--- src/rtl/rf_write_arbiter_if.sv ---
// Write-request and write-port bundle for rf_write_arbiter.
// master = requester/register-file side, slave = the arbiter.
interface rf_write_arbiter_if;

    // Handshake: a request is taken on a rising edge when x_valid && x_ready.
    // x_ready depends only on FIFO occupancy, never on x_valid or a same-cycle pop.
    logic        alu_valid;
    logic        alu_ready;
    logic [3:0]  alu_reg;
    logic [15:0] alu_data;

    logic        mem_valid;
    logic        mem_ready;
    logic [3:0]  mem_reg;
    logic [15:0] mem_data;

    logic        WriteReg;
    logic [3:0]  DstReg;
    logic [15:0] DstData;
    logic [15:0] pending_mask;

    modport master (
        output alu_valid, alu_reg, alu_data,
        output mem_valid, mem_reg, mem_data,
        input  alu_ready, mem_ready,
        input  WriteReg, DstReg, DstData, pending_mask
    );

    modport slave (
        input  alu_valid, alu_reg, alu_data,
        input  mem_valid, mem_reg, mem_data,
        output alu_ready, mem_ready,
        output WriteReg, DstReg, DstData, pending_mask
    );

endinterface

--- src/rtl/rf_write_arbiter.sv ---
// Merges ALU and load-return writebacks onto the single register-file write port.
// Define RF_ARB_RR_EN for round-robin arbitration; otherwise MEM has fixed priority.
module rf_write_arbiter #(
    parameter int DEPTH = 2
) (
    input logic               clk,
    input logic               rst,
    rf_write_arbiter_if.slave bus
);

    localparam int PW = $clog2(DEPTH);
    localparam int CW = PW + 1;
    localparam logic [CW-1:0] FULL_COUNT = CW'(DEPTH);

    // ALU FIFO state
    logic [3:0]       aluRegQ  [DEPTH];
    logic [15:0]      aluDataQ [DEPTH];
    logic [DEPTH-1:0] aluVld;
    logic [PW-1:0]    aluWr;
    logic [PW-1:0]    aluRd;
    logic [CW-1:0]    aluCount;

    // MEM FIFO state
    logic [3:0]       memRegQ  [DEPTH];
    logic [15:0]      memDataQ [DEPTH];
    logic [DEPTH-1:0] memVld;
    logic [PW-1:0]    memWr;
    logic [PW-1:0]    memRd;
    logic [CW-1:0]    memCount;

    logic aluPush, aluPop, aluNotEmpty;
    logic memPush, memPop, memNotEmpty;
    logic grantAlu, grantMem;

    logic        writeReg;
    logic [3:0]  dstReg;
    logic [15:0] dstData;
    logic [15:0] pendingMask;

    assign bus.alu_ready = (aluCount < FULL_COUNT);
    assign bus.mem_ready = (memCount < FULL_COUNT);

    assign aluPush     = bus.alu_valid && bus.alu_ready;
    assign memPush     = bus.mem_valid && bus.mem_ready;
    assign aluNotEmpty = (aluCount != '0);
    assign memNotEmpty = (memCount != '0);
    assign aluPop      = grantAlu;
    assign memPop      = grantMem;

`ifdef RF_ARB_RR_EN
    // Remembers the last winner; reset to MEM so the first contention goes to ALU.
    logic lastGrantMem;

    always_ff @(posedge clk or negedge rst) begin
        if (!rst) begin
            lastGrantMem <= 1'b1;
        end else if (grantMem) begin
            lastGrantMem <= 1'b1;
        end else if (grantAlu) begin
            lastGrantMem <= 1'b0;
        end
    end

    always_comb begin
        grantMem = memNotEmpty && (!aluNotEmpty || !lastGrantMem);
    end
`else
    always_comb begin
        grantMem = memNotEmpty;
    end
`endif

    always_comb begin
        grantAlu = aluNotEmpty && !grantMem;
    end

    // ALU FIFO pointers, occupancy and per-entry valid bits
    always_ff @(posedge clk or negedge rst) begin
        if (!rst) begin
            aluWr    <= '0;
            aluRd    <= '0;
            aluCount <= '0;
            aluVld   <= '0;
        end else begin
            if (aluPush) begin
                aluWr <= aluWr + PW'(1);
            end
            if (aluPop) begin
                aluRd <= aluRd + PW'(1);
            end
            case ({aluPush, aluPop})
                2'b10:   aluCount <= aluCount + CW'(1);
                2'b01:   aluCount <= aluCount - CW'(1);
                default: aluCount <= aluCount;
            endcase
            // Push and pop never target the same slot: push needs a non-full FIFO.
            if (aluPop) begin
                aluVld[aluRd] <= 1'b0;
            end
            if (aluPush) begin
                aluVld[aluWr] <= 1'b1;
            end
        end
    end

    always_ff @(posedge clk) begin
        if (aluPush) begin
            aluRegQ[aluWr]  <= bus.alu_reg;
            aluDataQ[aluWr] <= bus.alu_data;
        end
    end

    // MEM FIFO pointers, occupancy and per-entry valid bits
    always_ff @(posedge clk or negedge rst) begin
        if (!rst) begin
            memWr    <= '0;
            memRd    <= '0;
            memCount <= '0;
            memVld   <= '0;
        end else begin
            if (memPush) begin
                memWr <= memWr + PW'(1);
            end
            if (memPop) begin
                memRd <= memRd + PW'(1);
            end
            case ({memPush, memPop})
                2'b10:   memCount <= memCount + CW'(1);
                2'b01:   memCount <= memCount - CW'(1);
                default: memCount <= memCount;
            endcase
            if (memPop) begin
                memVld[memRd] <= 1'b0;
            end
            if (memPush) begin
                memVld[memWr] <= 1'b1;
            end
        end
    end

    always_ff @(posedge clk) begin
        if (memPush) begin
            memRegQ[memWr]  <= bus.mem_reg;
            memDataQ[memWr] <= bus.mem_data;
        end
    end

    // Write-port register: address and data hold when nothing is granted.
    always_ff @(posedge clk or negedge rst) begin
        if (!rst) begin
            writeReg <= 1'b0;
            dstReg   <= '0;
            dstData  <= '0;
        end else begin
            writeReg <= grantAlu || grantMem;
            if (grantMem) begin
                dstReg  <= memRegQ[memRd];
                dstData <= memDataQ[memRd];
            end else if (grantAlu) begin
                dstReg  <= aluRegQ[aluRd];
                dstData <= aluDataQ[aluRd];
            end
        end
    end

    always_comb begin
        pendingMask = '0;
        for (int i = 0; i < DEPTH; i++) begin
            if (aluVld[i]) begin
                pendingMask = pendingMask | (16'h0001 << aluRegQ[i]);
            end
            if (memVld[i]) begin
                pendingMask = pendingMask | (16'h0001 << memRegQ[i]);
            end
        end
        if (writeReg) begin
            pendingMask = pendingMask | (16'h0001 << dstReg);
        end
    end

    assign bus.WriteReg     = writeReg;
    assign bus.DstReg       = dstReg;
    assign bus.DstData      = dstData;
    assign bus.pending_mask = pendingMask;

endmodule
--- src/flat_wrapper.sv ---
// flat-port wrapper written by rule: the top's interface ports become plain ports
module rf_write_arbiter_flat 
#(
    parameter int DEPTH = 2
)
  (clk, rst, bus_alu_valid, bus_alu_reg, bus_alu_data, bus_mem_valid, bus_mem_reg, bus_mem_data, bus_alu_ready, bus_mem_ready, bus_WriteReg, bus_DstReg, bus_DstData, bus_pending_mask);
  rf_write_arbiter_if bus_i ();
  input logic clk;
  input logic rst;
  input wire logic [$bits(bus_i.alu_valid)-1:0] bus_alu_valid;
  input wire logic [$bits(bus_i.alu_reg)-1:0] bus_alu_reg;
  input wire logic [$bits(bus_i.alu_data)-1:0] bus_alu_data;
  input wire logic [$bits(bus_i.mem_valid)-1:0] bus_mem_valid;
  input wire logic [$bits(bus_i.mem_reg)-1:0] bus_mem_reg;
  input wire logic [$bits(bus_i.mem_data)-1:0] bus_mem_data;
  output wire logic [$bits(bus_i.alu_ready)-1:0] bus_alu_ready;
  output wire logic [$bits(bus_i.mem_ready)-1:0] bus_mem_ready;
  output wire logic [$bits(bus_i.WriteReg)-1:0] bus_WriteReg;
  output wire logic [$bits(bus_i.DstReg)-1:0] bus_DstReg;
  output wire logic [$bits(bus_i.DstData)-1:0] bus_DstData;
  output wire logic [$bits(bus_i.pending_mask)-1:0] bus_pending_mask;
  assign bus_i.alu_valid = bus_alu_valid;
  assign bus_i.alu_reg = bus_alu_reg;
  assign bus_i.alu_data = bus_alu_data;
  assign bus_i.mem_valid = bus_mem_valid;
  assign bus_i.mem_reg = bus_mem_reg;
  assign bus_i.mem_data = bus_mem_data;
  assign bus_alu_ready = bus_i.alu_ready;
  assign bus_mem_ready = bus_i.mem_ready;
  assign bus_WriteReg = bus_i.WriteReg;
  assign bus_DstReg = bus_i.DstReg;
  assign bus_DstData = bus_i.DstData;
  assign bus_pending_mask = bus_i.pending_mask;
  rf_write_arbiter #(.DEPTH(DEPTH)) u_core (.clk(clk), .rst(rst), .bus(bus_i));
endmodule
--- config.mk ---
export PLATFORM = asap7
export DESIGN_NAME = rf_write_arbiter_flat
export DESIGN_NICKNAME = d
export VERILOG_FILES = /design/src/rtl/rf_write_arbiter_if.sv /design/src/rtl/rf_write_arbiter.sv /design/src/flat_wrapper.sv
export SDC_FILE = /design/constraint.sdc
export NUM_CORES = 1
export LEC_CHECK = 0
export ABC_AREA = 1
export BUFFER_PORTS_ARGS = -buffer_cell BUFx3_ASAP7_75t_R
export CAP_MARGIN = 25
export CORE_MARGIN = 1
export CORE_UTILIZATION = 45
export CORNER = BC
export CTS_BUF_LIST = BUFx2_ASAP7_75t_R BUFx4_ASAP7_75t_R BUFx8_ASAP7_75t_R
export DETAILED_ROUTE_END_ITERATION = 8
export HOLD_SLACK_MARGIN = 15.0
export PLACE_DENSITY_LB_ADDON = 0.2
export SETUP_SLACK_MARGIN = 30.0
export SYNTH_ARGS = -nofsm -noshare
export SYNTH_HDL_FRONTEND = slang
export SYNTH_SLANG_ARGS = --single-unit
--- constraint.sdc ---
# times in ps, capacitances in fF
create_clock -name clk -period 170 [get_ports clk]
set_input_delay 8.5 -clock clk [delete_from_list [all_inputs] [get_ports clk]]
set_output_delay 8.5 -clock clk [all_outputs]
set_load 3 [all_outputs]
==> out/metrics.csv, run 1 <==
metric,value,unit
I/O Pins,83,
die height,16.5,microns
die width,16.5,microns
Min Hold Slack,18.7,ps
Slew HR,0.609,
Iter 0 DRT Violations,144,
vias in the first global route,7524,
gpl congestion,0.583,
Post-Synthesis Cells,782,
largest net degree at the start of global routing,34,
HP Class,input port to flop,
CTS sink cnt,113,
gr usage total,0.105,
DP Worst Slack,5.38,ps
final hold vios,0,
register area share after synthesis,0.378,
"Data arrival, critical path",206,ps
library cells used by synthesis,26,
share of layout cells above drive strength 1,0.514,
final worst path period share,1.26,
slowest cell delay on critical path,49,ps
cell total after placement,1019,
Avg WL per Cell,1.80,microns
Longest Clk Path Bufs,2,
drt total wl,2360,microns
"Top cell by count, worst path",NOR2x1,
Pwr Total,7.98,mW
Nets,1240,
# diodes,0,
worst-skew pair later-pin latency,62,ps
simple-gate share of the synthesized area,0.349,
Remaining DRCs,0,
post-synthesis compound-gate area fraction,0.174,
setup violators final,32,
Worst Path Max Fanout,5,
R2R depth,6,
root buffer cell,BUFx4,
router iterations before antenna repair,4,
fmax,4660,MHz
WS Path Type,flop to output pin,
CP endpoint kind,output pin,
Yosys top cell area share,0.246,
Post-Syn Area,94.8,sq um
Crit-path slowest cell,DFFASRHQNx1,
Lkg Pwr,93.4,nW
"top cells by area, synth","DFFHQNx1 25%, NOR2x1 14%, DFFASRHQNx1 13%, NAND2x1 8.4%, AO21x1 5.7%",
fin area,145,sq um
Synth Warn #,1,
CP Cell Sequence,"INVx1, NAND2x1, NOR2x1, NOR2x1, NAND3x1, BUFx3",
CP startpoint kind,flop,
Post-DP Area,111,sq um
Fill cells,974,
detailed placement HPWL,1500,microns
area growth from synthesis to layout,52.8,%
Crit path required time,162,ps
setup repair after global routing missed its margin,yes,
top-count cell post-synth,NOR2x1,
Vias/cell,6.09,
largest family of logic cells by synthesized area,simple AND/OR/NAND/NOR gates,
reg2reg end,u_core.bus.DstReg[0]$_DFFE_PN0P_,
vias,8013,
first-pass GRT wire length,3610,microns
Synth Flop Type,DFFHQNx1,
cell family with most CP delay,simple AND/OR/NAND/NOR gates,
initial core utilization,0.458,
Max-cap violations,0,
CTS Buf Count,17,
register area,35.9,sq um
Max H-tree Level,4,
failing checks,setup timing,
Worst-Margin Slew,125,ps
max-slew violation count,0,
crit path buf inv count,2,
outcome,finished with violations,
TritonCTS clock tree,built,
Core Area,207,sq um
Reg-to-Reg Start,u_core.memCount[0]$_DFFE_PN0P_,
PnR worst setup slack,-44.5,ps
Worst path depth,6,
multi-input logic area,56.1,sq um
"Cell Count, Final, Fillers Out",1315,
Synth Register Bits,113,
port buffer count,82,
setup_tns,-715,ps
power density over the cells,55000,nW/um^2
cell taking the most area after synthesis,DFFHQNx1,
peak supply drop,15.1,mV
Die Area,273,sq um
crit path to,bus_pending_mask[9],
Syn Area/Cell,0.121,sq um
Synth async-reset ratio,0.292,
clk slew on worst S/H paths,15,ps
Commonest cells post-synth,"152 x NOR2x1, 112 x INVx1, 91 x NAND2x1, 80 x DFFHQNx1, 62 x AO21x1",
adder-cell share of the synthesized area,0,
Worst Setup SP,u_core.memVld[0]$_DFF_PN0_,
XOR/XNOR Fraction of Synth Area,0.0101,
Final Critical Period,215,ps
DRT antenna net count,0,
row count,53,
GR Overflow Total,0,
reg2reg setup slack,-8,ps
worst setup skew after layout,8.99,ps
"Core Util, Final",0.700,
## report_power, final
group          internal [mW]  total (mW)  leakage (nW)  switching, mW
logic                   2.27        4.69          73.5           2.42
registers               1.88        2.28          16.2          0.396
clock network          0.524        1.01          3.65          0.485
total                   4.68        7.98          93.4           3.30
## cell families after synthesis
kind of cell / after synthesis
xor gates and xnor gates: 6
buffers and inverters: 158
other: 1
and+or+nand+nor: 349
AOI/OAI and AO/OA: 155
DFF: 113
## cells in the final DEF, fill, tap and decap left out, drive strengths merged, types with 2 or more instances in the layout
| cell type | Yosys | layout |
|---|---|---|
| DFFHQN | 80 | 80 |
| AOI21 | 41 | 41 |
| AND4 | 4 | 4 |
| NOR3 | 6 | 6 |
| NAND2 | 94 | 94 |
| AOI22 | 20 | 20 |
| OA21 | 29 | 29 |
| DFFASRHQN | 33 | 33 |
| TIEHI | 1 | 33 |
| AO21 | 62 | 62 |
| OAI21 | 2 | 2 |
| NOR2 | 153 | 153 |
| AND2 | 40 | 40 |
| XOR2 | 6 | 6 |
| NAND3 | 25 | 25 |
| BUF | 42 | 423 |
| OR2 | 2 | 2 |
| INV | 116 | 128 |
| CKINVDC | 0 | 2 |
| AND3 | 24 | 24 |
## layout make-up
type,count,area share
well taps,106,0.0213
tie cells,33,0.00996
clock inverters,14,0.0118
flip-flops and latches,113,0.248
clock buffers,18,0.0212
repair buffers,405,0.262
multi-input cells,510,0.388
inverters,116,0.0385
## state kept, by name (all words and copies together), names as in the netlist
signal / flops
u_core.aluDataQ: 32
u_core.memDataQ: 32
u_core.bus.DstData: 16
u_core.aluRegQ: 8
u_core.memRegQ: 8
u_core.bus.DstReg: 4
u_core.aluCount: 2
u_core.aluVld: 2
u_core.memCount: 2
u_core.memVld: 2
u_core.aluRd: 1
u_core.aluWr: 1
u_core.bus.WriteReg: 1
u_core.memRd: 1
u_core.memWr: 1
## worst min-delay path by stage
stage	startpoint	endpoint	cells past startpoint
floorplan	rst	u_core.aluCount[0]$_DFFE_PN0P_	0
global placement	rst	u_core.memWr$_DFFE_PN0P_	1
detailed placement	rst	u_core.memWr$_DFFE_PN0P_	1
CTS	bus_mem_data[9]	u_core.memDataQ[0][9]$_DFFE_PP_	8
global route	bus_mem_data[11]	u_core.memDataQ[1][11]$_DFFE_PP_	8
finish	bus_mem_data[11]	u_core.memDataQ[1][11]$_DFFE_PP_	8
## worst reg2reg max path, stage by stage, from the launching register on
cell and delay [ps]:
DFFASRHQNx1 55, NAND2x2 23, NOR2x2 20, BUFx6f 20, BUFx12f 14, AND2x4 17
AOI21x1 9
## metal layers
metal / part of all wire / up-vias / global-route usage / wire (microns)
M7: 0 / - / 0 / 0
M4: 0.077 / 60 / 0.0237 / 183
M5: 0.024 / 0 / 0.0248 / 57
M3: 0.52 / 404 / 0.228 / 1230
M6: 0 / 0 / 0 / 0
M1: - / 3232 / - / -
M2: 0.38 / 4317 / 0.232 / 888
## repair_timing
item,4_1_cts,5_1_grt
hold endpoints to repair,122,0
gates resized for setup,118,65
cloned,14,2
pin swaps,63,25
setup buffers,33,24
setup endpoints to repair,124,148
hold buffers,191,0
Note: power is estimated with default switching activity, not from simulation.
==> run 2: changes to the inputs <==
- CORE_MARGIN: 1 -> 0.75
==> run 2 against run 1 <==
Global-route usage grew 0.45 points. Setup slack gained 1.5 ps. Critical path type unchanged. Critical endpoint is now bus_pending_mask[0]. Count of clock-buffer cells in the layout grew 3. Utilization shrank 0.34 points. Maximum frequency grew 0.70%. The flow still finishes with violations (setup timing). Power shrank 0.73%.
==> out/metrics.csv, run 2 (same netlist as run 1, synthesis figures left out) <==
metric,value,unit,change
outcome,finished with violations,,unchanged
failing checks,setup timing,,unchanged
M3 WL,1240,microns,was 1230 microns
Min Hold Slack,18.1,ps,was 18.7 ps
clock power share,0.119,,was 0.126
PnR worst setup slack,-43.1,ps,was -44.5 ps
setup violators final,17,,was 32
Worst Path Max Fanout,4,,was 5
power density over the cells,54900,nW/um^2,"was 55,000 nW/um^2"
R2R depth,7,,was 6
area growth from synthesis to layout,52.1,%,was 52.8%
Avg WL per Cell,1.78,microns,was 1.80 microns
gr usage total,0.110,,was 0.105
P_int,4.67,mW,was 4.68 mW
"most common cell after layout, fill and taps aside",BUFx2,,unchanged
Net Sw Power,3.24,mW,was 3.30 mW
Slew HR,0.573,,was 0.609
CP startpoint kind,flop,,unchanged
initial core utilization,0.458,,unchanged
peak supply drop,13.0,mV,was 15.1 mV
first-pass GRT wire length,3640,microns,was 3610 microns
WL M4,162,microns,was 183 microns
Crit path required time,162,ps,about the same
clk slew on worst S/H paths,13,ps,was 15 ps
"Cell Count, Final, Fillers Out",1313,,"was 1,315"
Longest Clk Path Bufs,2,,unchanged
drt total wl,2330,microns,was 2360 microns
register share of total power,0.289,,was 0.285
port buffer count,82,,unchanged
largest net degree at the start of global routing,34,,unchanged
root buffer cell,BUFx4,,unchanged
# diodes,0,,unchanged
final hold vios,0,,unchanged
Max H-tree Level,4,,unchanged
row count,53,,unchanged
max-slew violation count,0,,unchanged
Remaining DRCs,0,,unchanged
sw frac,0.410,,was 0.413
I/O Pins,83,,unchanged
fmax,4690,MHz,was 4660 MHz
combinational power share,0.592,,was 0.588
Lkg Pwr,93.1,nW,was 93.4 nW
Die Area,256,sq um,was 273 sq um
Worst-Margin Slew,137,ps,was 125 ps
reg2reg end,u_core.memDataQ[0][1]$_DFFE_PP_,,was u_core.bus.DstReg[0]$_DFFE_PN0P_
wire length on M2,888,microns,unchanged
Iter 0 DRT Violations,135,,was 144
GR Overflow Total,0,,unchanged
vias in the first global route,7609,,"was 7,524"
WS Path Type,flop to output pin,,unchanged
cell total after placement,1015,,"was 1,019"
most frequent cells in the layout,"196 x BUFx2, 146 x BUFx3, 110 x NOR2x1",,"was 193 x BUFx2, 147 x BUFx3, 107 x NOR2x1"
reg2reg setup slack,1,ps,was -8 ps
Reg-to-Reg Start,u_core.memCount[1]$_DFFE_PN0P_,,was u_core.memCount[0]$_DFFE_PN0P_
TritonCTS clock tree,built,,unchanged
share of layout cells above drive strength 1,0.511,,was 0.514
gpl congestion,0.569,,was 0.583
Nets,1238,,"was 1,240"
"Core Util, Final",0.696,,was 0.700
Vias/cell,6.12,,was 6.09
worst-skew pair later-pin latency,58,ps,was 62 ps
Fill cells,1043,,was 974
detailed placement HPWL,1460,microns,was 1500 microns
HP Class,input port to asynchronous set/reset pin,,was input port to flop
Final Critical Period,213,ps,was 215 ps
CTS Buf Count,17,,unchanged
worst setup skew after layout,4.16,ps,was 8.99 ps
final worst path period share,1.25,,was 1.26
router iterations before antenna repair,3,,was 4
die width,16.0,microns,was 16.5 microns
"Data arrival, critical path",205,ps,was 206 ps
DRT antenna net count,0,,unchanged
vias,8032,,"was 8,013"
CP endpoint kind,output pin,,unchanged
Worst Setup SP,u_core.bus.DstReg[3]$_DFFE_PN0P_,,was u_core.memVld[0]$_DFF_PN0_
Core Area,207,sq um,unchanged
Max-cap violations,0,,unchanged
setup repair after global routing missed its margin,yes,,unchanged
CTS sink cnt,113,,unchanged
die height,16.0,microns,was 16.5 microns
## run 2: cell types whose count changed in the layout (fill, tap and decap cells not counted), sizes merged
cell     change
BUF          +1
CKINVDC      -2
INV          -1
## run 2: routing by layer
metal	vias to the layer above	share of wire	GRT usage
M1	3227	-	-
M2	4373	0.38	0.246
M3	372	0.53	0.238
M4	60	0.069	0.0240
M5	0	0.017	0.0210
M6	0	0	0
M7	-	0	0
## run 2: repair_timing
action / in CTS / in global routing
endpoints found under the hold margin: 122 / 0
pin swaps: 43 / 33
hold buffers: 190 / 0
setup endpoints to repair: 131 / 149
setup buffers: 26 / 29
gates resized for setup: 141 / 53
cloned: 18 / 3
## run 2: worst max-delay path, stage by stage (launching register included)
cell and delay, ps:
DFFASRHQNx1 57, INVx2 18, NOR2x2 15, INVx3 11, NOR2x1 11, NOR2x1 10, NAND3x1 7, BUFx3 15
## run 2: power by group through the flow
stage | Sequential (mW) | Combinational, mW | Clock (mW)
6_report | 2.29 | 4.69 | 0.941
5_1_grt | 2.32 | 4.87 | 0.976
4_1_cts | 2.30 | 4.36 | 0.942
3_5_place_dp | 2.29 | 3.70 | 0
3_3_place_gp | 2.29 | 3.69 | 0
2_1_floorplan | 2.21 | 3.02 | 0
## run 2: per-stage QoR
step                TNS, ps  power (mW)  instance area (sq um)  setup WS, ps
CTS                    -675        7.60                    139         -45.1
global placement          0        5.98                    110          7.82
detailed placement        0        6.00                    110          6.37
floorplan              -156        5.23                   98.8         -4.67
finish                 -660        7.92                    144         -43.1
global route           -863        8.16                    144         -51.2
## run 2: how the worst max path moves through the flow
| stage | slack (ps) | depth (start not counted) | end |
|---|---|---|---|
| floorplan | -5 | 5 | u_core.aluDataQ[0][1]$_DFFE_PP_ |
| global placement | 8 | 6 | u_core.aluDataQ[1][14]$_DFFE_PP_ |
| detailed placement | 6 | 6 | u_core.aluDataQ[1][11]$_DFFE_PP_ |
| CTS | -45 | 7 | bus_pending_mask[0] |
| global route | -51 | 7 | bus_pending_mask[3] |
| finish | -43 | 7 | bus_pending_mask[0] |
## run 2: final cells by class
type | count | area, sq um | share of cell area
Multi-Input combinational cell | 510 | 56.3 | 0.390
Timing Repair Buffer | 403 | 37.8 | 0.263
Sequential cell | 113 | 35.9 | 0.249
Inverter | 116 | 5.54 | 0.0384
Clock buffer | 21 | 3.30 | 0.0229
Tap cell | 106 | 3.09 | 0.0214
Tie cell | 33 | 1.44 | 0.0100
Clock inverter | 11 | 0.787 | 0.00546
